The PDK used here is IHP SG13G2 with a modified .lib file: the timing, capacitance and power values were changed, while the .lef, .gds and wire RC files are unchanged. All results below are for the modified .lib, and differ from what the original PDK gives.

[config.mk]
export PLATFORM = ihp-sg13g2
export DESIGN_NAME = ucie_ctl_adapter_sb_cfg_tx
export DESIGN_NICKNAME = d
export VERILOG_FILES = /design/src/rtl/ucie_ctl_sb_pkg.sv /design/src/rtl/ucie_ctl_sb_msg_fifo.sv /design/src/rtl/ucie_ctl_adapter_sb_cfg_tx.sv
export SDC_FILE = /design/constraint.sdc
export NUM_CORES = 1
export LEC_CHECK = 0
export BUFFER_PORTS_ARGS = -buffer_cell sg13g2_buf_2
export CORE_ASPECT_RATIO = 0.75
export CORE_MARGIN = 20
export CORE_UTILIZATION = 60
export CTS_CLUSTER_SIZE = 5
export DETAILED_ROUTE_END_ITERATION = 10
export GPL_TIMING_DRIVEN = 0
export LIB_FILES = /design/modified/sg13g2_stdcell_typ_1p20V_25C.lib
export MAX_ROUTING_LAYER = Metal4
export PLACE_DENSITY = 0.82
export SETUP_SLACK_MARGIN = 0.2
export SLEW_MARGIN = 5
export SYNTH_ARGS = -nofsm -noshare
export SYNTH_HDL_FRONTEND = slang
export SYNTH_HIERARCHICAL = 1
export SYNTH_SLANG_ARGS = --single-unit
[constraint.sdc]
create_clock -name i_clk -period 2.7 [get_ports i_clk]
set_clock_uncertainty 0.15 [all_clocks]
set_input_delay 0.27 -clock i_clk [delete_from_list [all_inputs] [get_ports i_clk]]
set_output_delay 0.27 -clock i_clk [all_outputs]
set_load 0.005 [all_outputs]
[src/rtl/ucie_ctl_sb_pkg.sv]
// Shared types and elaboration helpers for the adapter sideband config path.
package ucie_ctl_sb_pkg;

    typedef enum logic {SB_IDLE, SB_SEND} sb_tx_state_e;

    // Returns 0 when msg_w is not a whole number of beats, so the top can refuse to elaborate.
    function automatic int sb_beats(input int msg_w, input int nc);
        if (nc <= 0) return 0;
        if ((msg_w % nc) != 0) return 0;
        return msg_w / nc;
    endfunction

    function automatic int sb_crd_w(input int credits);
        return $clog2(credits + 1);
    endfunction

endpackage

[src/rtl/ucie_ctl_sb_msg_fifo.sv]
// Whole-message FIFO feeding the sideband serializer; push while full and pop while empty are ignored.
module ucie_ctl_sb_msg_fifo #(
    parameter int WIDTH = 128,
    parameter int DEPTH = 4
) (
    input  logic             i_clk,
    input  logic             i_rst,
    input  logic             i_push,
    input  logic [WIDTH-1:0] i_data,
    input  logic             i_pop,
    output logic             o_full,
    output logic             o_empty,
    output logic [WIDTH-1:0] o_head
);
    localparam int AW = $clog2(DEPTH);
    localparam logic [AW:0] FULL_CNT = (AW+1)'(DEPTH);

    logic [WIDTH-1:0] mem_q [DEPTH];
    logic [AW-1:0]    wr_ptr_q;
    logic [AW-1:0]    rd_ptr_q;
    logic [AW:0]      cnt_q;
    logic             do_push;
    logic             do_pop;

    assign o_full  = (cnt_q == FULL_CNT);
    assign o_empty = (cnt_q == '0);
    assign do_push = i_push && !o_full;
    assign do_pop  = i_pop && !o_empty;
    assign o_head  = mem_q[rd_ptr_q];

    // Power-of-two depth lets the pointers wrap by natural overflow.
    always_ff @(posedge i_clk or posedge i_rst) begin
        if (i_rst) begin
            wr_ptr_q <= '0;
            rd_ptr_q <= '0;
            cnt_q    <= '0;
        end else begin
            if (do_push) wr_ptr_q <= wr_ptr_q + AW'(1);
            if (do_pop)  rd_ptr_q <= rd_ptr_q + AW'(1);
            case ({do_push, do_pop})
                2'b10:   cnt_q <= cnt_q + (AW+1)'(1);
                2'b01:   cnt_q <= cnt_q - (AW+1)'(1);
                default: cnt_q <= cnt_q;
            endcase
        end
    end

    always_ff @(posedge i_clk) begin
        if (do_push) mem_q[wr_ptr_q] <= i_data;
    end

endmodule

[src/rtl/ucie_ctl_adapter_sb_cfg_tx.sv]
// Credit-gated serializer: buffers sideband messages and streams them LSB-first onto RDI lp_cfg.
//
// state   | meaning
// SB_IDLE | no beat on lp_cfg; waiting for a queued message and a credit
// SB_SEND | one beat per cycle of the current message; may chain the next without a bubble
module ucie_ctl_adapter_sb_cfg_tx
    import ucie_ctl_sb_pkg::*;
#(
    parameter int NC      = 32,
    parameter int MSG_W   = 128,
    parameter int DEPTH   = 4,
    parameter int CREDITS = 4
) (
    input  logic                         i_clk,
    input  logic                         i_rst,
    input  logic                         i_msg_valid,
    input  logic [MSG_W-1:0]             i_msg_data,
    output logic                         o_msg_ready,
    output logic                         o_rdi_lp_cfg_valid,
    output logic [NC-1:0]                o_rdi_lp_cfg,
    input  logic                         i_rdi_pl_cfg_crd,
    output logic [$clog2(CREDITS+1)-1:0] o_credit_count,
    output logic                         o_busy,
    output logic                         o_crd_overflow
);
    localparam int BEATS = sb_beats(MSG_W, NC);
    localparam int BW    = (BEATS > 1) ? $clog2(BEATS) : 1;
    localparam int CW    = sb_crd_w(CREDITS);
    localparam logic [BW-1:0] LAST_BEAT = BW'(BEATS - 1);
    localparam logic [CW-1:0] CRD_MAX   = CW'(CREDITS);

    if (BEATS < 1) begin : g_chk_msg_w
        $error("MSG_W must be a nonzero multiple of NC");
    end
    if (DEPTH < 2 || (DEPTH & (DEPTH - 1)) != 0) begin : g_chk_depth
        $error("DEPTH must be a power of two and at least 2");
    end

    logic             fifo_full;
    logic             fifo_empty;
    logic [MSG_W-1:0] fifo_head;

    sb_tx_state_e     state_q;
    logic [BW-1:0]    beat_q;
    logic [MSG_W-1:0] shift_q;
    logic             valid_q;
    logic [CW-1:0]    crd_q;
    logic [CW-1:0]    crd_d;
    logic             ovf_q;
    logic             ovf_d;
    logic             last_beat;
    logic             launch;

    ucie_ctl_sb_msg_fifo #(
        .WIDTH (MSG_W),
        .DEPTH (DEPTH)
    ) u_fifo (
        .i_clk   (i_clk),
        .i_rst   (i_rst),
        .i_push  (i_msg_valid),
        .i_data  (i_msg_data),
        .i_pop   (launch),
        .o_full  (fifo_full),
        .o_empty (fifo_empty),
        .o_head  (fifo_head)
    );

    assign last_beat = (state_q == SB_SEND) && (beat_q == LAST_BEAT);

    // A credit arriving on the last beat may fund the chained launch; from idle only the held count counts.
    always_comb begin
        launch = 1'b0;
        if (state_q == SB_IDLE) begin
            launch = !fifo_empty && (crd_q != '0);
        end else if (last_beat) begin
            launch = !fifo_empty && ((crd_q != '0) || i_rdi_pl_cfg_crd);
        end
    end

    always_comb begin
        crd_d = crd_q;
        ovf_d = ovf_q;
        if (launch && !i_rdi_pl_cfg_crd) begin
            crd_d = crd_q - CW'(1);
        end else if (!launch && i_rdi_pl_cfg_crd) begin
            if (crd_q == CRD_MAX) ovf_d = 1'b1;
            else                  crd_d = crd_q + CW'(1);
        end
    end

    always_ff @(posedge i_clk or posedge i_rst) begin
        if (i_rst) begin
            state_q <= SB_IDLE;
            beat_q  <= '0;
            shift_q <= '0;
            valid_q <= 1'b0;
            crd_q   <= CRD_MAX;
            ovf_q   <= 1'b0;
        end else begin
            crd_q <= crd_d;
            ovf_q <= ovf_d;
            if (launch) begin
                state_q <= SB_SEND;
                beat_q  <= '0;
                shift_q <= fifo_head;
                valid_q <= 1'b1;
            end else if (state_q == SB_SEND) begin
                if (last_beat) begin
                    state_q <= SB_IDLE;
                    beat_q  <= '0;
                    shift_q <= '0;
                    valid_q <= 1'b0;
                end else begin
                    beat_q  <= beat_q + BW'(1);
                    shift_q <= shift_q >> NC;
                end
            end
        end
    end

    // shift_q is cleared whenever idle, so the beat bus is zero without extra gating.
    assign o_rdi_lp_cfg       = shift_q[NC-1:0];
    assign o_rdi_lp_cfg_valid = valid_q;
    assign o_credit_count     = crd_q;
    assign o_crd_overflow     = ovf_q;
    assign o_msg_ready        = !fifo_full;
    assign o_busy             = !fifo_empty || (state_q == SB_SEND);

endmodule
[ihp-sg13g2_excerpts/config.mk]
# From ihp-sg13g2/config.mk (excerpt)
# A value set with ?= is a default, which the design's own settings replace.
export DONT_USE_CELLS += \
sg13g2_lgcp_1 \
sg13g2_sighold \
sg13g2_slgcp_1 \
sg13g2_dfrbp_2
export IO_PLACER_V ?= Metal2
export IO_PLACER_H ?= Metal3
export CORE_MARGIN ?= 17.5
export PLACE_DENSITY ?= 0.65
export MIN_ROUTING_LAYER    ?= Metal2
export MAX_ROUTING_LAYER    ?= Metal5
[ihp-sg13g2_excerpts/tech.lef]
# From ihp-sg13g2/lef/sg13g2_tech.lef (excerpt)
LAYER Metal2
  TYPE ROUTING ;
  DIRECTION VERTICAL ;
  PITCH 0.48 ;
  WIDTH 0.20 ;
END Metal2
LAYER Metal3
  TYPE ROUTING ;
  DIRECTION HORIZONTAL ;
  PITCH 0.42 ;
  WIDTH 0.20 ;
END Metal3
LAYER Metal4
  TYPE ROUTING ;
  DIRECTION VERTICAL ;
  PITCH 0.48 ;
  WIDTH 0.20 ;
END Metal4
LAYER Metal5
  TYPE ROUTING ;
  DIRECTION HORIZONTAL ;
  PITCH 0.42 ;
  WIDTH 0.20 ;
END Metal5
# From ihp-sg13g2/lef/sg13g2_stdcell.lef (excerpt)
SITE CoreSite
  CLASS CORE ;
  SIZE 0.48 BY 3.78 ;
END CoreSite
[ihp-sg13g2_excerpts/setRC.tcl]
# From ihp-sg13g2/setRC.tcl (excerpt)
# kohm/um and pF/um, for estimates until the routed wires are extracted.
set_layer_rc -layer Metal2 -resistance 2.53519E-03 -capacitance 1.69121E-04
set_layer_rc -layer Metal3 -resistance 1.54329E-03 -capacitance 1.82832E-04
set_layer_rc -layer Metal4 -resistance 6.31424E-04 -capacitance 1.66454E-04
set_layer_rc -layer Metal5 -resistance 6.84051E-04 -capacitance 8.57431E-05
set_wire_rc -signal -resistance 2.07259E-03 -capacitance 1.73072E-04
set_wire_rc -clock -resistance 2.48603E-03 -capacitance 1.44812E-04
[ihp-sg13g2_excerpts/modified/cells.lib]
/* modified .lib (not the original values) */
/* Excerpt of the modified library that the flow read. It holds, for a selection of cell families,
   the type with the most instances after synthesis of run 1. Some cells of the worst setup path
   after layout of run 1 are included. Some of that path's arcs have their delay table, with only
   the index points near the path's slews and loads. Of an arc's conditions, only those that set its
   delay on the path are kept. Further tables are examples, with their first few index points only.
   Other cells, attributes and tables are omitted. */
/* /design/modified/sg13g2_stdcell_typ_1p20V_25C.lib (modified) */
library (sg13g2_stdcell_typ_1p20V_25C) {
  delay_model : table_lookup;
  capacitive_load_unit (1,pf);
  leakage_power_unit : "1pW";
  time_unit : "1ns";
  voltage_unit : "1V";
  input_threshold_pct_fall : 50;
  input_threshold_pct_rise : 50;
  nom_voltage : 1.2;
  output_threshold_pct_fall : 50;
  output_threshold_pct_rise : 50;
  slew_lower_threshold_pct_fall : 20;
  slew_lower_threshold_pct_rise : 20;
  slew_upper_threshold_pct_fall : 80;
  slew_upper_threshold_pct_rise : 80;
  power_lut_template (POWER_7x7ds1) {
    variable_1 : input_transition_time;
    variable_2 : total_output_net_capacitance;
  }
  lu_table_template (TIMING_DELAY_7x7ds1) {
    variable_1 : input_net_transition;
    variable_2 : total_output_net_capacitance;
  }
  power_lut_template (passive_POWER_7x1ds1) {
    variable_1 : input_transition_time;
  }
  cell (sg13g2_a21oi_1) {
    area : 9.072;
    cell_leakage_power : 93.8711;
    pin (Y) {
      direction : "output";
      function : "!((A1*A2)+B1)";
      max_capacitance : 0.3;
    }
    pin (A1) {
      direction : "input";
      capacitance : 0.00262211;
      rise_capacitance : 0.00259775;
      fall_capacitance : 0.00264647;
    }
    pin (A2) {
      direction : "input";
      capacitance : 0.00265306;
      rise_capacitance : 0.00269336;
      fall_capacitance : 0.00261275;
    }
    pin (B1) {
      direction : "input";
      capacitance : 0.00250411;
      rise_capacitance : 0.00256546;
      fall_capacitance : 0.00244278;
    }
  }
  cell (sg13g2_a21oi_2) {
    area : 14.5152;
    pin (Y) {
      direction : "output";
      function : "!((A1*A2)+B1)";
      max_capacitance : 0.6;
      timing () {
        related_pin : "B1";
        timing_sense : negative_unate;
        timing_type : combinational;
        when : "(A1 * !A2)";
        cell_fall (TIMING_DELAY_7x7ds1) {
          index_1 ("0.174, 0.3294");
          index_2 ("0.001, 0.0468, 0.078");
          values ( \
            "0.0562671, 0.174452, 0.224449", \
            "0.0703785, 0.23258, 0.296696" \
          );
        }
      }
    }
    pin (A1) {
      direction : "input";
      capacitance : 0.00505734;
      rise_capacitance : 0.00500956;
      fall_capacitance : 0.00510513;
    }
    pin (A2) {
      direction : "input";
      capacitance : 0.00528984;
      rise_capacitance : 0.00536908;
      fall_capacitance : 0.0052106;
    }
    pin (B1) {
      direction : "input";
      capacitance : 0.0049069;
      rise_capacitance : 0.00503004;
      fall_capacitance : 0.00478375;
    }
  }
  cell (sg13g2_and2_1) {
    area : 9.072;
    cell_leakage_power : 97.7031;
    pin (X) {
      direction : "output";
      function : "(A*B)";
      max_capacitance : 0.3;
      timing () {
        related_pin : "A";
        timing_sense : positive_unate;
        timing_type : combinational;
        cell_rise (TIMING_DELAY_7x7ds1) {
          index_1 ("0.0186, 0.0966, 0.174");
          index_2 ("0.001, 0.0234");
          values ( \
            "0.0729272, 0.14859", \
            "0.108336, 0.18507", \
            "0.131572, 0.209215" \
          );
        }
      }
    }
    pin (A) {
      direction : "input";
      capacitance : 0.0022883;
      rise_capacitance : 0.00228993;
      fall_capacitance : 0.00228667;
    }
    pin (B) {
      direction : "input";
      capacitance : 0.00228251;
      rise_capacitance : 0.00233055;
      fall_capacitance : 0.00223447;
    }
  }
  cell (sg13g2_buf_1) {
    area : 7.2576;
    cell_leakage_power : 119.142;
    pin (X) {
      direction : "output";
      function : "A";
      max_capacitance : 0.3;
    }
    pin (A) {
      direction : "input";
      capacitance : 0.00212759;
      rise_capacitance : 0.00215517;
      fall_capacitance : 0.00210001;
    }
  }
  cell (sg13g2_buf_8) {
    area : 23.5872;
    pin (X) {
      direction : "output";
      function : "A";
      max_capacitance : 2.4;
      timing () {
        related_pin : "A";
        timing_sense : positive_unate;
        timing_type : combinational;
        cell_rise (TIMING_DELAY_7x7ds1) {
          index_1 ("0.0186, 0.0966, 0.174");
          index_2 ("0.001, 0.1872");
          values ( \
            "0.0419028, 0.0965332", \
            "0.0702589, 0.125771", \
            "0.088707, 0.145692" \
          );
        }
      }
    }
    pin (A) {
      direction : "input";
      capacitance : 0.00805183;
      rise_capacitance : 0.00818632;
      fall_capacitance : 0.00791736;
    }
  }
  cell (sg13g2_dfrbpq_1) {
    area : 48.9888;
    cell_leakage_power : 484.99;
    pin (Q) {
      direction : "output";
      function : "IQ";
      max_capacitance : 0.3;
      timing () {
        related_pin : "CLK";
        timing_sense : non_unate;
        timing_type : rising_edge;
        cell_fall (TIMING_DELAY_7x7ds1) {
          index_1 ("0.0186, 0.0966");
          index_2 ("0.001, 0.0234, 0.039");
          values ( \
            "0.123428, 0.167294, 0.194985", \
            "0.153515, 0.197482, 0.225282" \
          );
        }
      }
    }
    pin (CLK) {
      direction : "input";
      capacitance : 0.00227114;
      rise_capacitance : 0.00243487;
      fall_capacitance : 0.00208012;
      internal_power () {
        rise_power (passive_POWER_7x1ds1) {
          index_1 ("0.0186, 0.0966, 0.174");
          values ( \
            "0.0149132, 0.0143917, 0.0144273" \
          );
        }
      }
    }
    pin (D) {
      direction : "input";
      capacitance : 0.00116409;
      rise_capacitance : 0.00115581;
      fall_capacitance : 0.00117237;
    }
    pin (RESET_B) {
      direction : "input";
      capacitance : 0.00417106;
      rise_capacitance : 0.0041792;
      fall_capacitance : 0.00416427;
    }
    ff (IQ,IQN) {
      clear : "RESET_B'";
      clocked_on : "CLK";
      next_state : "D";
    }
  }
  cell (sg13g2_inv_1) {
    area : 5.4432;
    cell_leakage_power : 57.9629;
    pin (Y) {
      direction : "output";
      function : "!(A)";
      max_capacitance : 0.3;
      timing () {
        related_pin : "A";
        timing_sense : negative_unate;
        timing_type : combinational;
        cell_rise (TIMING_DELAY_7x7ds1) {
          index_1 ("0.0186, 0.0966, 0.174");
          index_2 ("0.001, 0.0234, 0.039");
          values ( \
            "0.0195365, 0.0806521, 0.12173", \
            "0.0378417, 0.12101, 0.163725", \
            "0.0469863, 0.152978, 0.200675" \
          );
        }
      }
    }
    pin (A) {
      direction : "input";
      capacitance : 0.00312552;
      rise_capacitance : 0.00318193;
      fall_capacitance : 0.00306912;
    }
  }
  cell (sg13g2_mux2_1) {
    area : 18.144;
    cell_leakage_power : 263.583;
    pin (X) {
      direction : "output";
      function : "(!S*A0)+(S*A1)";
      max_capacitance : 0.3;
      timing () {
        related_pin : "A0";
        timing_sense : positive_unate;
        timing_type : combinational;
        cell_rise (TIMING_DELAY_7x7ds1) {
          index_1 ("0.0186, 0.0966");
          index_2 ("0.001, 0.0234, 0.039");
          values ( \
            "0.0754296, 0.142855, 0.185236", \
            "0.109336, 0.177079, 0.219553" \
          );
        }
      }
      internal_power () {
        related_pin : "S";
        rise_power (POWER_7x7ds1) {
          index_1 ("0.0186, 0.0966, 0.174");
          index_2 ("0.001, 0.0234");
          values ( \
            "0.00798756, 0.00832249", \
            "0.00790718, 0.00822512", \
            "0.00787972, 0.00813536" \
          );
        }
      }
    }
    pin (A0) {
      direction : "input";
      capacitance : 0.00305861;
      rise_capacitance : 0.00310531;
      fall_capacitance : 0.00301189;
    }
    pin (A1) {
      direction : "input";
      capacitance : 0.00317307;
      rise_capacitance : 0.00321959;
      fall_capacitance : 0.00312655;
    }
    pin (S) {
      direction : "input";
      capacitance : 0.00555534;
      rise_capacitance : 0.00560625;
      fall_capacitance : 0.00550443;
    }
  }
  cell (sg13g2_nand2_2) {
    area : 10.8864;
    pin (Y) {
      direction : "output";
      function : "!(A*B)";
      max_capacitance : 0.6;
      timing () {
        related_pin : "B";
        timing_sense : negative_unate;
        timing_type : combinational;
        cell_rise (TIMING_DELAY_7x7ds1) {
          index_1 ("0.0966, 0.174");
          index_2 ("0.001, 0.0468");
          values ( \
            "0.0634045, 0.173555", \
            "0.0795592, 0.21846" \
          );
        }
      }
    }
    pin (A) {
      direction : "input";
      capacitance : 0.00424963;
      rise_capacitance : 0.00432001;
      fall_capacitance : 0.00417926;
    }
    pin (B) {
      direction : "input";
      capacitance : 0.00434198;
      rise_capacitance : 0.00452376;
      fall_capacitance : 0.0041602;
    }
  }
  cell (sg13g2_nand2b_1) {
    area : 9.072;
    cell_leakage_power : 83.6017;
    pin (Y) {
      direction : "output";
      function : "!(!A_N*B)";
      max_capacitance : 0.3;
      internal_power () {
        related_pin : "B";
        rise_power (POWER_7x7ds1) {
          index_1 ("0.0186, 0.0966");
          index_2 ("0.001, 0.0234, 0.039");
          values ( \
            "0.00199634, 0.00214595, 0.00212036", \
            "0.00185497, 0.00201707, 0.00204067" \
          );
        }
      }
    }
    pin (A_N) {
      direction : "input";
      capacitance : 0.00170406;
      rise_capacitance : 0.0017268;
      fall_capacitance : 0.00168132;
    }
    pin (B) {
      direction : "input";
      capacitance : 0.00229928;
      rise_capacitance : 0.00238922;
      fall_capacitance : 0.00220935;
    }
  }
  cell (sg13g2_nor2_1) {
    area : 7.2576;
    cell_leakage_power : 49.7541;
    pin (Y) {
      direction : "output";
      function : "!(A+B)";
      max_capacitance : 0.3;
    }
    pin (A) {
      direction : "input";
      capacitance : 0.0031319;
      rise_capacitance : 0.00310255;
      fall_capacitance : 0.00316126;
    }
    pin (B) {
      direction : "input";
      capacitance : 0.00300663;
      rise_capacitance : 0.00308255;
      fall_capacitance : 0.0029307;
    }
  }
  cell (sg13g2_nor3_1) {
    area : 9.072;
    pin (Y) {
      direction : "output";
      function : "!(A+B+C)";
      max_capacitance : 0.3;
      timing () {
        related_pin : "B";
        timing_sense : negative_unate;
        timing_type : combinational;
        cell_rise (TIMING_DELAY_7x7ds1) {
          index_1 ("0.0186, 0.0966");
          index_2 ("0.0234, 0.039");
          values ( \
            "0.235044, 0.354028", \
            "0.260038, 0.379343" \
          );
        }
      }
    }
    pin (A) {
      direction : "input";
      capacitance : 0.00310131;
      rise_capacitance : 0.00305923;
      fall_capacitance : 0.00314337;
    }
    pin (B) {
      direction : "input";
      capacitance : 0.00311293;
      rise_capacitance : 0.00310303;
      fall_capacitance : 0.00312284;
    }
    pin (C) {
      direction : "input";
      capacitance : 0.00298572;
      rise_capacitance : 0.00306547;
      fall_capacitance : 0.00290598;
    }
  }
  cell (sg13g2_o21ai_1) {
    area : 9.072;
    cell_leakage_power : 107.644;
    pin (Y) {
      direction : "output";
      function : "!((A1+A2)*B1)";
      max_capacitance : 0.3;
      timing () {
        related_pin : "A2";
        timing_sense : negative_unate;
        timing_type : combinational;
        cell_fall (TIMING_DELAY_7x7ds1) {
          index_1 ("0.0966, 0.174");
          index_2 ("0.001, 0.0234");
          values ( \
            "0.0813353, 0.219363", \
            "0.0978527, 0.256948" \
          );
        }
      }
    }
    pin (A1) {
      direction : "input";
      capacitance : 0.00323669;
      rise_capacitance : 0.00332561;
      fall_capacitance : 0.00314776;
    }
    pin (A2) {
      direction : "input";
      capacitance : 0.00320698;
      rise_capacitance : 0.00338644;
      fall_capacitance : 0.00302751;
    }
    pin (B1) {
      direction : "input";
      capacitance : 0.00308124;
      rise_capacitance : 0.00316764;
      fall_capacitance : 0.00299485;
    }
  }
  cell (sg13g2_or3_1) {
    area : 12.7008;
    cell_leakage_power : 63.4;
    pin (X) {
      direction : "output";
      function : "(A+B+C)";
      max_capacitance : 0.3;
      timing () {
        related_pin : "A";
        timing_sense : positive_unate;
        timing_type : combinational;
        cell_rise (TIMING_DELAY_7x7ds1) {
          index_1 ("0.0186, 0.0966, 0.174");
          index_2 ("0.001, 0.0234, 0.039");
          values ( \
            "0.0800499, 0.163924, 0.218125", \
            "0.130748, 0.215111, 0.269262", \
            "0.165216, 0.250934, 0.305038" \
          );
        }
      }
    }
    pin (A) {
      direction : "input";
      capacitance : 0.00262017;
      rise_capacitance : 0.00263086;
      fall_capacitance : 0.0026095;
    }
    pin (B) {
      direction : "input";
      capacitance : 0.00255291;
      rise_capacitance : 0.00259002;
      fall_capacitance : 0.00251579;
    }
    pin (C) {
      direction : "input";
      capacitance : 0.00242711;
      rise_capacitance : 0.00252438;
      fall_capacitance : 0.00232985;
    }
  }
  cell (sg13g2_tiehi) {
    area : 7.2576;
    cell_leakage_power : 39.4849;
    pin (L_HI) {
      direction : "output";
      function : "1";
    }
  }
  cell (sg13g2_xnor2_1) {
    area : 14.5152;
    cell_leakage_power : 153.866;
    pin (Y) {
      direction : "output";
      function : "!(A^B)";
      max_capacitance : 0.3;
      timing () {
        related_pin : "A";
        timing_sense : non_unate;
        timing_type : combinational;
        cell_rise (TIMING_DELAY_7x7ds1) {
          index_1 ("0.0186, 0.0966");
          index_2 ("0.001, 0.0234, 0.039");
          values ( \
            "0.0538521, 0.184551, 0.273584", \
            "0.0811184, 0.216397, 0.30579" \
          );
        }
      }
    }
    pin (A) {
      direction : "input";
      capacitance : 0.00432878;
      rise_capacitance : 0.00435433;
      fall_capacitance : 0.00430322;
    }
    pin (B) {
      direction : "input";
      capacitance : 0.003918;
      rise_capacitance : 0.0039344;
      fall_capacitance : 0.0039016;
    }
  }
}
(results with the modified .lib)
-- The excerpt's cells in the synthesized netlist of run 1
- cells by type (library cell ; count ; total area (um^2)):
    dfrbpq_1 ; 655 ; 32087.7
    mux2_1 ; 513 ; 9307.9
    nand2b_1 ; 229 ; 2077.5
    buf_1 ; 202 ; 1466.0
    o21ai_1 ; 134 ; 1215.6
    a21oi_1 ; 102 ; 925.3
    buf_8 ; 58 ; 1368.1
    nor2_1 ; 8 ; 58.1
    inv_1 ; 7 ; 38.1
    xnor2_1 ; 4 ; 58.1
    nand2_2 ; 3 ; 32.7
    nor3_1 ; 3 ; 27.2
    or3_1 ; 2 ; 25.4
    and2_1 ; 2 ; 18.1
    a21oi_2 ; 1 ; 14.5
    tiehi ; 1 ; 7.3
    types not in the excerpt (20) ; 252 ; 6502.8
    all cells ; 2176 ; 55230.3

-- Cell delays on the worst setup path of the routed design of run 1
With extracted wires. A load is pins plus wire; the timer also models wire resistance, so a delay can differ from the table's value at that load.
- path kind: reg2reg
- launch clock arrival: 0.2673 ns
- arc by arc (library cell ; pins ; transitions ; input wire delay (ns) ; input slew (ns) ; fanout ; output load (pF) ; cell delay (ns) ; arrival at the output (ns)):
    dfrbpq_1 ; CLK -> Q ; rise -> fall ; 0.0000 ; 0.0146 ; 1 ; 0.0083 ; 0.1362 ; 0.4035
    buf_8 ; A -> X ; fall -> fall ; 0.0000 ; 0.0275 ; 3 ; 0.0102 ; 0.0529 ; 0.4564
    buf_1 ; A -> X ; fall -> fall ; 0.0001 ; 0.0148 ; 8 ; 0.0392 ; 0.1060 ; 0.5626
    nor3_1 ; B -> Y ; fall -> rise ; 0.0004 ; 0.0945 ; 6 ; 0.0262 ; 0.2806 ; 0.8435
    a21oi_2 ; B1 -> Y ; rise -> fall ; 0.0005 ; 0.3055 ; 5 ; 0.0206 ; 0.1347 ; 0.9788
    nand2_2 ; B -> Y ; fall -> rise ; 0.0001 ; 0.1132 ; 1 ; 0.0099 ; 0.0895 ; 1.0684
    buf_8 ; A -> X ; rise -> rise ; 0.0001 ; 0.0642 ; 7 ; 0.1212 ; 0.0923 ; 1.1608
    buf_16 ; A -> X ; rise -> rise ; 0.0036 ; 0.0551 ; 3 ; 0.0217 ; 0.0582 ; 1.2226
    buf_1 ; A -> X ; rise -> rise ; 0.0004 ; 0.0158 ; 8 ; 0.1021 ; 0.2480 ; 1.4710
    buf_16 ; A -> X ; rise -> rise ; 0.0037 ; 0.3132 ; 3 ; 0.0113 ; 0.1140 ; 1.5887
    buf_1 ; A -> X ; rise -> rise ; 0.0001 ; 0.0235 ; 8 ; 0.0395 ; 0.1215 ; 1.7103
    o21ai_1 ; A2 -> Y ; rise -> fall ; 0.0005 ; 0.1246 ; 1 ; 0.0144 ; 0.1743 ; 1.8851
    a21oi_1 ; B1 -> Y ; fall -> rise ; 0.0003 ; 0.1358 ; 1 ; 0.0053 ; 0.1226 ; 2.0080
- arrival: 2.0081 ns
- required time: 2.7059 ns
- setup slack: 0.6978 ns

(results with the modified .lib)
==> results of run 1 <==
state kept, by name (all words and copies together) (netlist names), 2 cells and up:
| signal | cells |
|---|---|
| u_fifo/rd_ptr_q | 2 |
| u_fifo/wr_ptr_q | 2 |
| o_credit_count | 3 |
| u_fifo/cnt_q | 3 |
| u_fifo/mem_q | 512 |
| shift_q | 128 |
| beat_q | 2 |
synth_stat cells, types with 2 or more instances:
cell	count	share of area, %
mux2_1	513	17
a21oi_1	102	1.7
nor2_2	2	0.039
a21o_1	2	0.046
nand3b_1	3	0.069
or3_1	2	0.046
buf_16	11	0.90
xor2_1	3	0.079
nand4_1	2	0.039
dfrbpq_1	655	58
buf_1	202	2.7
nor3_1	3	0.049
buf_2	26	0.43
nand3_1	4	0.066
mux4_1	128	8.8
and2_1	2	0.033
buf_8	58	2.5
nor2_1	8	0.11
nand2b_1	229	3.8
buf_4	18	0.47
o21ai_1	134	2.2
xnor2_1	4	0.11
nand2_1	40	0.53
nor4_1	2	0.039
nor2b_1	4	0.066
inv_1	7	0.069
nand2_2	3	0.059
timing repair:
action,4_1_cts,5_1_grt
hold buffers,18,0
endpoints found under the setup margin,0,0
hold endpoints to repair,40,0
routing by layer:
layer | track usage (%) | routed length, um | up-vias
Metal5 | - | 0 | -
Metal4 | 0.5989 | 4103 | 0
Metal3 | 19.28 | 49140 | 562
Metal1 | - | - | 9609
Metal2 | 30.21 | 60370 | 9369
where the power goes:
part / internal, mW / switching [mW]
logic: 7.23 / 6.10
registers: 26.8 / 1.79
clock network: 10.8 / 3.44
total: 44.8 / 11.3
worst min-delay path by stage:
stage,startpoint,endpoint,slack (ps)
after global routing,i_msg_data[25],u_fifo/mem_q[1][25]$_DFFE_PP_,5
after detailed placement,shift_q[8]$_DFFE_PP0P_,shift_q[8]$_DFFE_PP0P_,110
after global placement,u_fifo/mem_q[2][51]$_DFFE_PP_,u_fifo/mem_q[2][51]$_DFFE_PP_,110
after CTS,i_msg_data[25],u_fifo/mem_q[3][25]$_DFFE_PP_,0.4
final,i_msg_data[107],u_fifo/mem_q[3][107]$_DFFE_PP_,50
after floorplan,shift_q[11]$_DFFE_PP0P_,shift_q[11]$_DFFE_PP0P_,90
final cells by class:
class | count | area (um2)
flip-flops and latches | 655 | 32090
repair buffers | 217 | 1811
fillers | 2961 | 20890
tie cells | 512 | 3716
inverters | 9 | 63.50
multi-input cells | 1196 | 19240
clock buffers | 183 | 8301
plain buffers | 315 | 3830
per-stage QoR:
step	TNS [ps]	worst slack [ps]	cell area (um2)	std cells	hold slack (ps)
final	0	697.8	69050	3087	47.43
after global routing	0	536.3	69050	3087	5.112
after CTS	0	700.5	69050	3087	0.3616
after detailed placement	0	700.1	60460	2886	112.5
after global placement	-49660	-387.8	59300	2727	111.8
after floorplan	0	357.2	58940	2687	94.65
cells by family (layout without fill, tap and decap cells):
kind of cell | count (synthesis) | in the layout | share of synthesized area [%]
AO/OA/AOI/OAI | 240 | 240 | 3.975
AND/OR/NAND/NOR | 308 | 308 | 4.997
multiplexers | 641 | 641 | 25.68
flip-flops | 655 | 655 | 58.10
buffers and inverters | 324 | 724 | 7.050
other | 1 | 512 | 0.01314
XOR/XNOR | 7 | 7 | 0.1840
critical path, stage by stage (launching register included):
cell and delay [ps]:
dfrbpq_1 140, buf_8 50, buf_1 110, nor3_1 280
a21oi_2 130, nand2_2 90, buf_8 90, buf_16 60
buf_1 250, buf_16 110, buf_1 120, o21ai_1 170
a21oi_1 120
==> flow_metrics.tcl, run 1 <==
set metrics [dict create \
    status "complete, but fails checks" \
    violations "max-fanout violations" \
    cts_made_buffers 180 \
    reg2reg_slack_ps 700 \
    h-tree-depth 5 \
    start_util_pct 61.41 \
    tapCellCount 0 \
    antenna_found_initial 0 \
    clock_latency_ps 270 \
    grt_pass1_wl_um 168200 \
    tritoncts "done" \
    synthFlopType "dfrbpq_1" \
    ctsResizeCount 0 \
    report.final.setup_viol 0 \
    drv_cap 0 \
    min_path_cells 2 \
    syn_inst 2176 \
    path_class "flip-flop to flip-flop" \
    yosysWarnings 4 \
    start_kind "flip-flop" \
    drt-total-wl_um 113600 \
    ys_seq_area_share_pct 58.10 \
    synthesis.area_mm2 0.05523 \
    pin_count 171 \
    grt_pass1_vias 21050 \
    r2r-end "shift_q[39]$_DFFE_PP0P_" \
    required_ps 2710 \
    endpoint_kind "flip-flop" \
    startpoint "u_fifo/cnt_q[0]$_DFFE_PP0P_" \
    layout_common_cells "dfrbpq_1 (655), mux2_1 (513), tiehi (512), buf_1 (361), nand2b_1 (229)" \
    grt_overflow 0 \
    hold_path_class "input pin to flip-flop" \
    ant_nets 0 \
    avgSynthCellArea_um2 25.38 \
    grt_usage_pct 16.89 \
    final_common_cell "dfrbpq_1" \
    drtPass1Iterations 5 \
    drc_errors 0 \
    slew_viol_final 0 \
    ys_ff_latch 655 \
    drv_fanout 1 \
    ys_types 36 \
    power.total_mw 56.17 \
    wl_per_cell_um 36.80 \
    reg2reg_depth 12 \
    powerDensity_mw_per_mm2 813.5 \
    worstReg2RegStart "u_fifo/cnt_q[0]$_DFFE_PP0P_" \
    worst_pin_slew_ps 391.5 \
    drt-initial-drc-count 1037 \
    rows 68 \
    ir_drop_mv 19.91 \
    min_period_ps 2002 \
    worst-path-max-fanout 8 \
    via_per_inst 6.330 \
    hpwl_um 81860 \
    path_clk_slew_ps 20 \
    hold_viol 0 \
    crit_end "shift_q[39]$_DFFE_PP0P_" \
    clock_path_buffers 4 \
    maxSlewHeadroom_pct 84.38 \
    grt_max_degree 17 \
    max_freq_mhz 499.5 \
    arrival_ps 2010 \
    rsz0062_at_grt "no" \
    core_mm2 0.08994 \
    postCtsSetupRepairBufs 0 \
    period_share_pct 74.16 \
    p_leak_nw 1695 \
    fin_util_pct 76.77 \
    fin_nets 3218 \
    cts_sinks 655 \
    die_w_um 390.3 \
    die_area_mm2 0.1182 \
    cts-root-buf "buf_16" \
    place_congestion 0.5951 \
    syn_to_final_growth_pct 25.02 \
    port_buffers 40 \
    die_y_um 302.8 \
    insertedDiodeCount 0 \
    route.vias.total 19540 \
    drive_above_1_share_pct 11.21 \
]
Power figures use the tool's default switching activity.
==> inputs of run 2 (changes only) <==
- clock period: 2.7 -> 2.08 ns (I/O delays scaled with it)
(results with the modified .lib)
==> run 2 against run 1 <==
  * The flow still finishes with violations (max-fanout violations)
  * First-iteration DRC count rose by 29%
  * Combinational power grew 32%
  * Power increased by 31%
  * Cell area grew 2.7%
  * Critical path type unchanged
==> flow_metrics.tcl, run 2 (synthesis results as in run 1) <==
set metrics [dict create \
    cts-root-buf "buf_16" \
    finalSetupTns_ps 0 \
    report.final.setup_viol 0 \
    min_period_ps 1818 \
    grt_max_degree 17 \
    port_buffers 40 \
    ant_nets 0 \
    slew_viol_final 0 \
    crit_path_max_incr_delay_ps 310 \
    critical_path_buf_inv_count 7 \
    maxSlewHeadroom_pct 84.44 \
    die_area_mm2 0.1182 \
    path_class "flip-flop to flip-flop" \
    cts_sinks 655 \
    drt-initial-drc-count 1338 \
    die_w_um 390.3 \
    p_leak_nw 1662 \
    drv_cap 0 \
    hold_viol 0 \
    crit_path_top_delay_cell "o21ai_1" \
    start_util_pct 61.41 \
    powerDensity_mw_per_mm2 1035 \
    rows 68 \
    drc_errors 0 \
    wl_per_cell_um 37.36 \
    antenna_found_initial 0 \
    violations "max-fanout violations" \
    grt_usage_pct 17.75 \
    wl_metal4_um 5040 \
    h-tree-depth 5 \
    hold_path_class "input pin to flip-flop" \
    fin_nets 3331 \
    top_regs "u_fifo/mem_q x512, shift_q x128" \
    pin_count 171 \
    drive_above_1_share_pct 11.13 \
    route.vias.total 20160 \
    timing.final.ws_setup_ps 262.2 \
    rsz0062_at_grt "no" \
    wl_metal3_um 50070 \
    worst_pin_slew_ps 390.1 \
    drt-metal2-wl_um 64420 \
    drt-total-wl_um 119500 \
    start_kind "flip-flop" \
    syn_to_final_growth_pct 28.37 \
    required_ps 2090 \
    ir_drop_mv 11.10 \
    max_freq_mhz 550.1 \
    worst-path-max-fanout 8 \
    clock_path_buffers 4 \
    status "complete, but fails checks" \
    drv_fanout 1 \
    place_congestion 0.5931 \
    period_share_pct 87.39 \
    layout_common_cells "dfrbpq_1 (655), mux2_1 (513), tiehi (512), buf_1 (355), nand2b_1 (229)" \
    die_y_um 302.8 \
    endpoint_kind "flip-flop" \
    final_common_cell "dfrbpq_1" \
    path_cells "buf_8, buf_1, nor3_2, a21oi_2, nand2_2, buf_8, buf_16, buf_2, buf_16, buf_1, o21ai_1, a21oi_1" \
    drtPass1Iterations 5 \
    insertedDiodeCount 0 \
    hpwl_um 82750 \
    clock_latency_ps 280 \
    grt_overflow 0 \
    grt_pass1_wl_um 176900 \
    largest_reg_flops 512 \
    dpl_worst_slack_ps 123.8 \
    via_per_inst 6.301 \
    tapCellCount 0 \
    cts_made_buffers 180 \
    core_mm2 0.08994 \
    path_clk_slew_ps 20 \
    largest_register "u_fifo/mem_q" \
    grt_pass1_vias 21530 \
    arrival_ps 1830 \
    cp_top_family "buffers and inverters" \
    tritoncts "done" \
]
## run 2: final timing paths
kind | from | end | slack (ps) | depth (start not counted)
min reg2reg | u_fifo/mem_q[1][119]$_DFFE_PP_ | u_fifo/mem_q[1][119]$_DFFE_PP_ | 120 | 1
max reg2reg | u_fifo/cnt_q[0]$_DFFE_PP0P_ | shift_q[34]$_DFFE_PP0P_ | 260 | 12
min | i_msg_valid | u_fifo/wr_ptr_q[0]$_DFFE_PP0P_ | 90 | 4
max in group asynchronous | i_rst | shift_q[108]$_DFFE_PP0P_ | 1040 | 7
max | u_fifo/cnt_q[0]$_DFFE_PP0P_ | shift_q[34]$_DFFE_PP0P_ | 260 | 12
min in group asynchronous | i_rst | u_fifo/rd_ptr_q[0]$_DFFE_PP0P_ | 100 | 2
## run 2: stage by stage
step	util, %	hold slack (ps)	cells	area (um2)	power [mW]
floorplan	-	94.65	2687	58940	48.38
global placement	65.93	111.1	2727	59300	52.48
detailed placement	67.20	113.4	2884	60440	53.87
CTS	78.78	30.03	3196	70860	72.95
global route	78.83	71.47	3200	70900	75.41
finish	78.83	86.36	3200	70900	73.40
## run 2: metal layers
layer | global-route usage (%) | vias to the layer above | part of all wire [%]
Metal5 | - | - | 0
Metal2 | 32.56 | 9693 | 54
Metal4 | 0.6447 | 0 | 4.2
Metal3 | 19.58 | 617 | 42
Metal1 | - | 9852 | -
## run 2: layout make-up
type / count / area [um2]
tie: 512 / 3716
clock buffer: 183 / 8301
multi-input combinational: 1196 / 19250
fill: 2834 / 19040
timing repair buffer: 330 / 3652
sequential: 655 / 32090
buffer: 315 / 3830
inverter: 9 / 65.32
## run 2: power breakdown
| part | internal (mW) | total [mW] | switching [mW] |
|---|---|---|---|
| Sequential | 34.8 | 37.2 | 2.44 |
| Clock | 14.1 | 18.6 | 4.51 |
| Combinational | 9.52 | 17.6 | 8.11 |
## run 2: worst min-delay path, stage by stage
cell and delay (ps):
buf_2 50, buf_1 100, nand2_1 70, xnor2_1 60
## run 2: repair_timing
action                     CTS  global route
hold buffers               129             0
hold endpoints to repair   513             0
resized for setup            3             6
setup buffers                0             4
setup endpoints to repair   32            48
pin swaps                    0             3
==> inputs of run 3 (changes only) <==
- BUFFER_PORTS_ARGS: -buffer_cell sg13g2_buf_2 -> -buffer_cell sg13g2_buf_4
(results with the modified .lib)
==> run 3 against run 2 <==
  * The run still ends with max-fanout violations unresolved
  * Via count down 0.67%
  * Register-to-register slack barely moved
  * Sequential share of layout area shrank 0.12 points
  * Largest cell class unchanged
==> flow_metrics.tcl, run 3 (synthesis results as in run 1) <==
set metrics [dict create \
    violations "max-fanout violations" \
    hpwl_um 82020 \
    place_congestion 0.5977 \
    power.internal_mw 58.49 \
    drive_above_1_share_pct 11.07 \
    endpoint_kind "flip-flop" \
    largest_reg_flops 512 \
    clock_path_buffers 4 \
    max_freq_mhz 547.7 \
    port_buffers 40 \
    combPwrFrac_pct 24.1 \
    top_regs "u_fifo/mem_q x512, shift_q x128" \
    dp.cells 2886 \
    syn_to_final_growth_pct 28.71 \
    timing.final.ws_setup_ps 254.1 \
    drv_fanout 1 \
    core_mm2 0.08994 \
    path_clk_slew_ps 10 \
    rsz0062_at_grt "yes" \
    grt_pass1_wl_um 172800 \
    pin_count 171 \
    start_util_pct 61.41 \
    die_w_um 390.3 \
    worst-path-max-fanout 8 \
    die_area_mm2 0.1182 \
    clock_power_share_pct 25.3 \
    hold_path_class "input pin to flip-flop" \
    clock_latency_ps 270 \
    grt_max_degree 17 \
    start_kind "flip-flop" \
    tritoncts "done" \
    cts_sinks 655 \
    path_class "flip-flop to flip-flop" \
    fin_cells 3197 \
    die_y_um 302.8 \
    wl_per_cell_um 36.42 \
    min_period_ps 1826 \
    final_common_cell "dfrbpq_1" \
    power_switching_mw 14.89 \
    layout_common_cells "dfrbpq_1 (655), mux2_1 (513), tiehi (512), buf_1 (355), nand2b_1 (229)" \
    report.final.setup_viol 0 \
    h-tree-depth 5 \
    via_per_inst 6.264 \
    seq_power_share_pct 50.6 \
    largest_register "u_fifo/mem_q" \
    drtPass1Iterations 5 \
    hold_viol 0 \
    status "complete, but fails checks" \
    drt-total-wl_um 116400 \
    p_leak_nw 1661 \
    tapCellCount 0 \
    ir_drop_mv 18.97 \
    required_ps 2080 \
    grt_usage_pct 17.25 \
    rows 68 \
    drc_errors 0 \
    drt-initial-drc-count 1296 \
    grt_pass1_vias 21480 \
    grt_overflow 0 \
    antenna_found_initial 0 \
    insertedDiodeCount 0 \
    ant_nets 0 \
    cts-root-buf "buf_16" \
    period_share_pct 87.78 \
    cts_made_buffers 180 \
    slew_viol_final 0 \
    drv_cap 0 \
    route.vias.total 20030 \
    maxSlewHeadroom_pct 84.67 \
    finalSetupTns_ps 0 \
    power.total_mw 73.38 \
    powerDensity_mw_per_mm2 1032 \
    fin_nets 3328 \
    post_dp_cell_area_mm2 0.06068 \
    switching_share_pct 20.29 \
    worst_pin_slew_ps 384.4 \
    arrival_ps 1830 \
    dpl_worst_slack_ps 130.8 \
    fin_area_mm2 0.07108 \
    postCtsSetupRepairBufs 0 \
]
-- run 3: worst max-delay path, stage by stage, from the launching register on --
cell and delay, ps:
dfrbpq_1 140, buf_8 60, buf_1 100, nor3_2 180
a21oi_2 110, nand2_2 80, buf_8 100, buf_16 60
buf_2 160, buf_16 90, buf_1 120, o21ai_1 210
a21oi_1 150
-- run 3: through the flow --
stage / utilization (%) / hold WS [ps]
after floorplan: - / 94.65
after global placement: 66.18 / 110.0
after detailed placement: 67.46 / 113.4
after CTS: 79.02 / 10.87
after global routing: 79.03 / 30.01
final: 79.03 / 62.55
-- run 3: timing repair --
item / in CTS / in global routing
pin swaps: 0 / 0
endpoints found under the setup margin: 28 / 55
hold endpoints to repair: 512 / 0
hold buffers: 128 / 0
gates resized for setup: 2 / 5
-- run 3: final timing paths --
check / from / endpoint / slack (ps) / cells after the start
worst max-delay path: u_fifo/cnt_q[0]$_DFFE_PP0P_ / shift_q[39]$_DFFE_PP0P_ / 250 / 12
worst min-delay path: i_rdi_pl_cfg_crd / o_credit_count[0]$_DFFE_PP0P_ / 60 / 3
worst max register to register: u_fifo/cnt_q[0]$_DFFE_PP0P_ / shift_q[39]$_DFFE_PP0P_ / 250 / 12
worst min register to register: u_fifo/mem_q[1][109]$_DFFE_PP_ / u_fifo/mem_q[1][109]$_DFFE_PP_ / 120 / 1
max in group asynchronous: i_rst / shift_q[40]$_DFFE_PP0P_ / 1020 / 7
min in group asynchronous: i_rst / u_fifo/rd_ptr_q[1]$_DFFE_PP0P_ / 110 / 2
-- run 3: power by group through the flow --
stage,clock network [mW],logic (mW),registers [mW]
detailed placement,0,16.9,37.1
floorplan,0,12.2,36.2
finish,18.5,17.7,37.1
global route,19.1,18.8,37.5
global placement,0,15.9,36.7
CTS,18.5,17.5,37.1
-- run 3: cell type report --
| cell class | instances | area, um2 |
|---|---|---|
| clock buffers | 183 | 8301 |
| plain buffers | 315 | 3830 |
| tie cells | 512 | 3716 |
| repair buffers | 327 | 3836 |
| inverters | 9 | 65.32 |
| flip-flops and latches | 655 | 32090 |
| multi-input cells | 1196 | 19250 |
| fillers | 2815 | 18860 |
-- run 3: metal layers --
layer | vias up | global-route usage (%) | routed length (um)
Metal2 | 9590 | 31.08 | 62130
Metal1 | 9811 | - | -
Metal5 | - | - | 0
Metal3 | 626 | 19.68 | 50110
Metal4 | 0 | 0.3664 | 4197
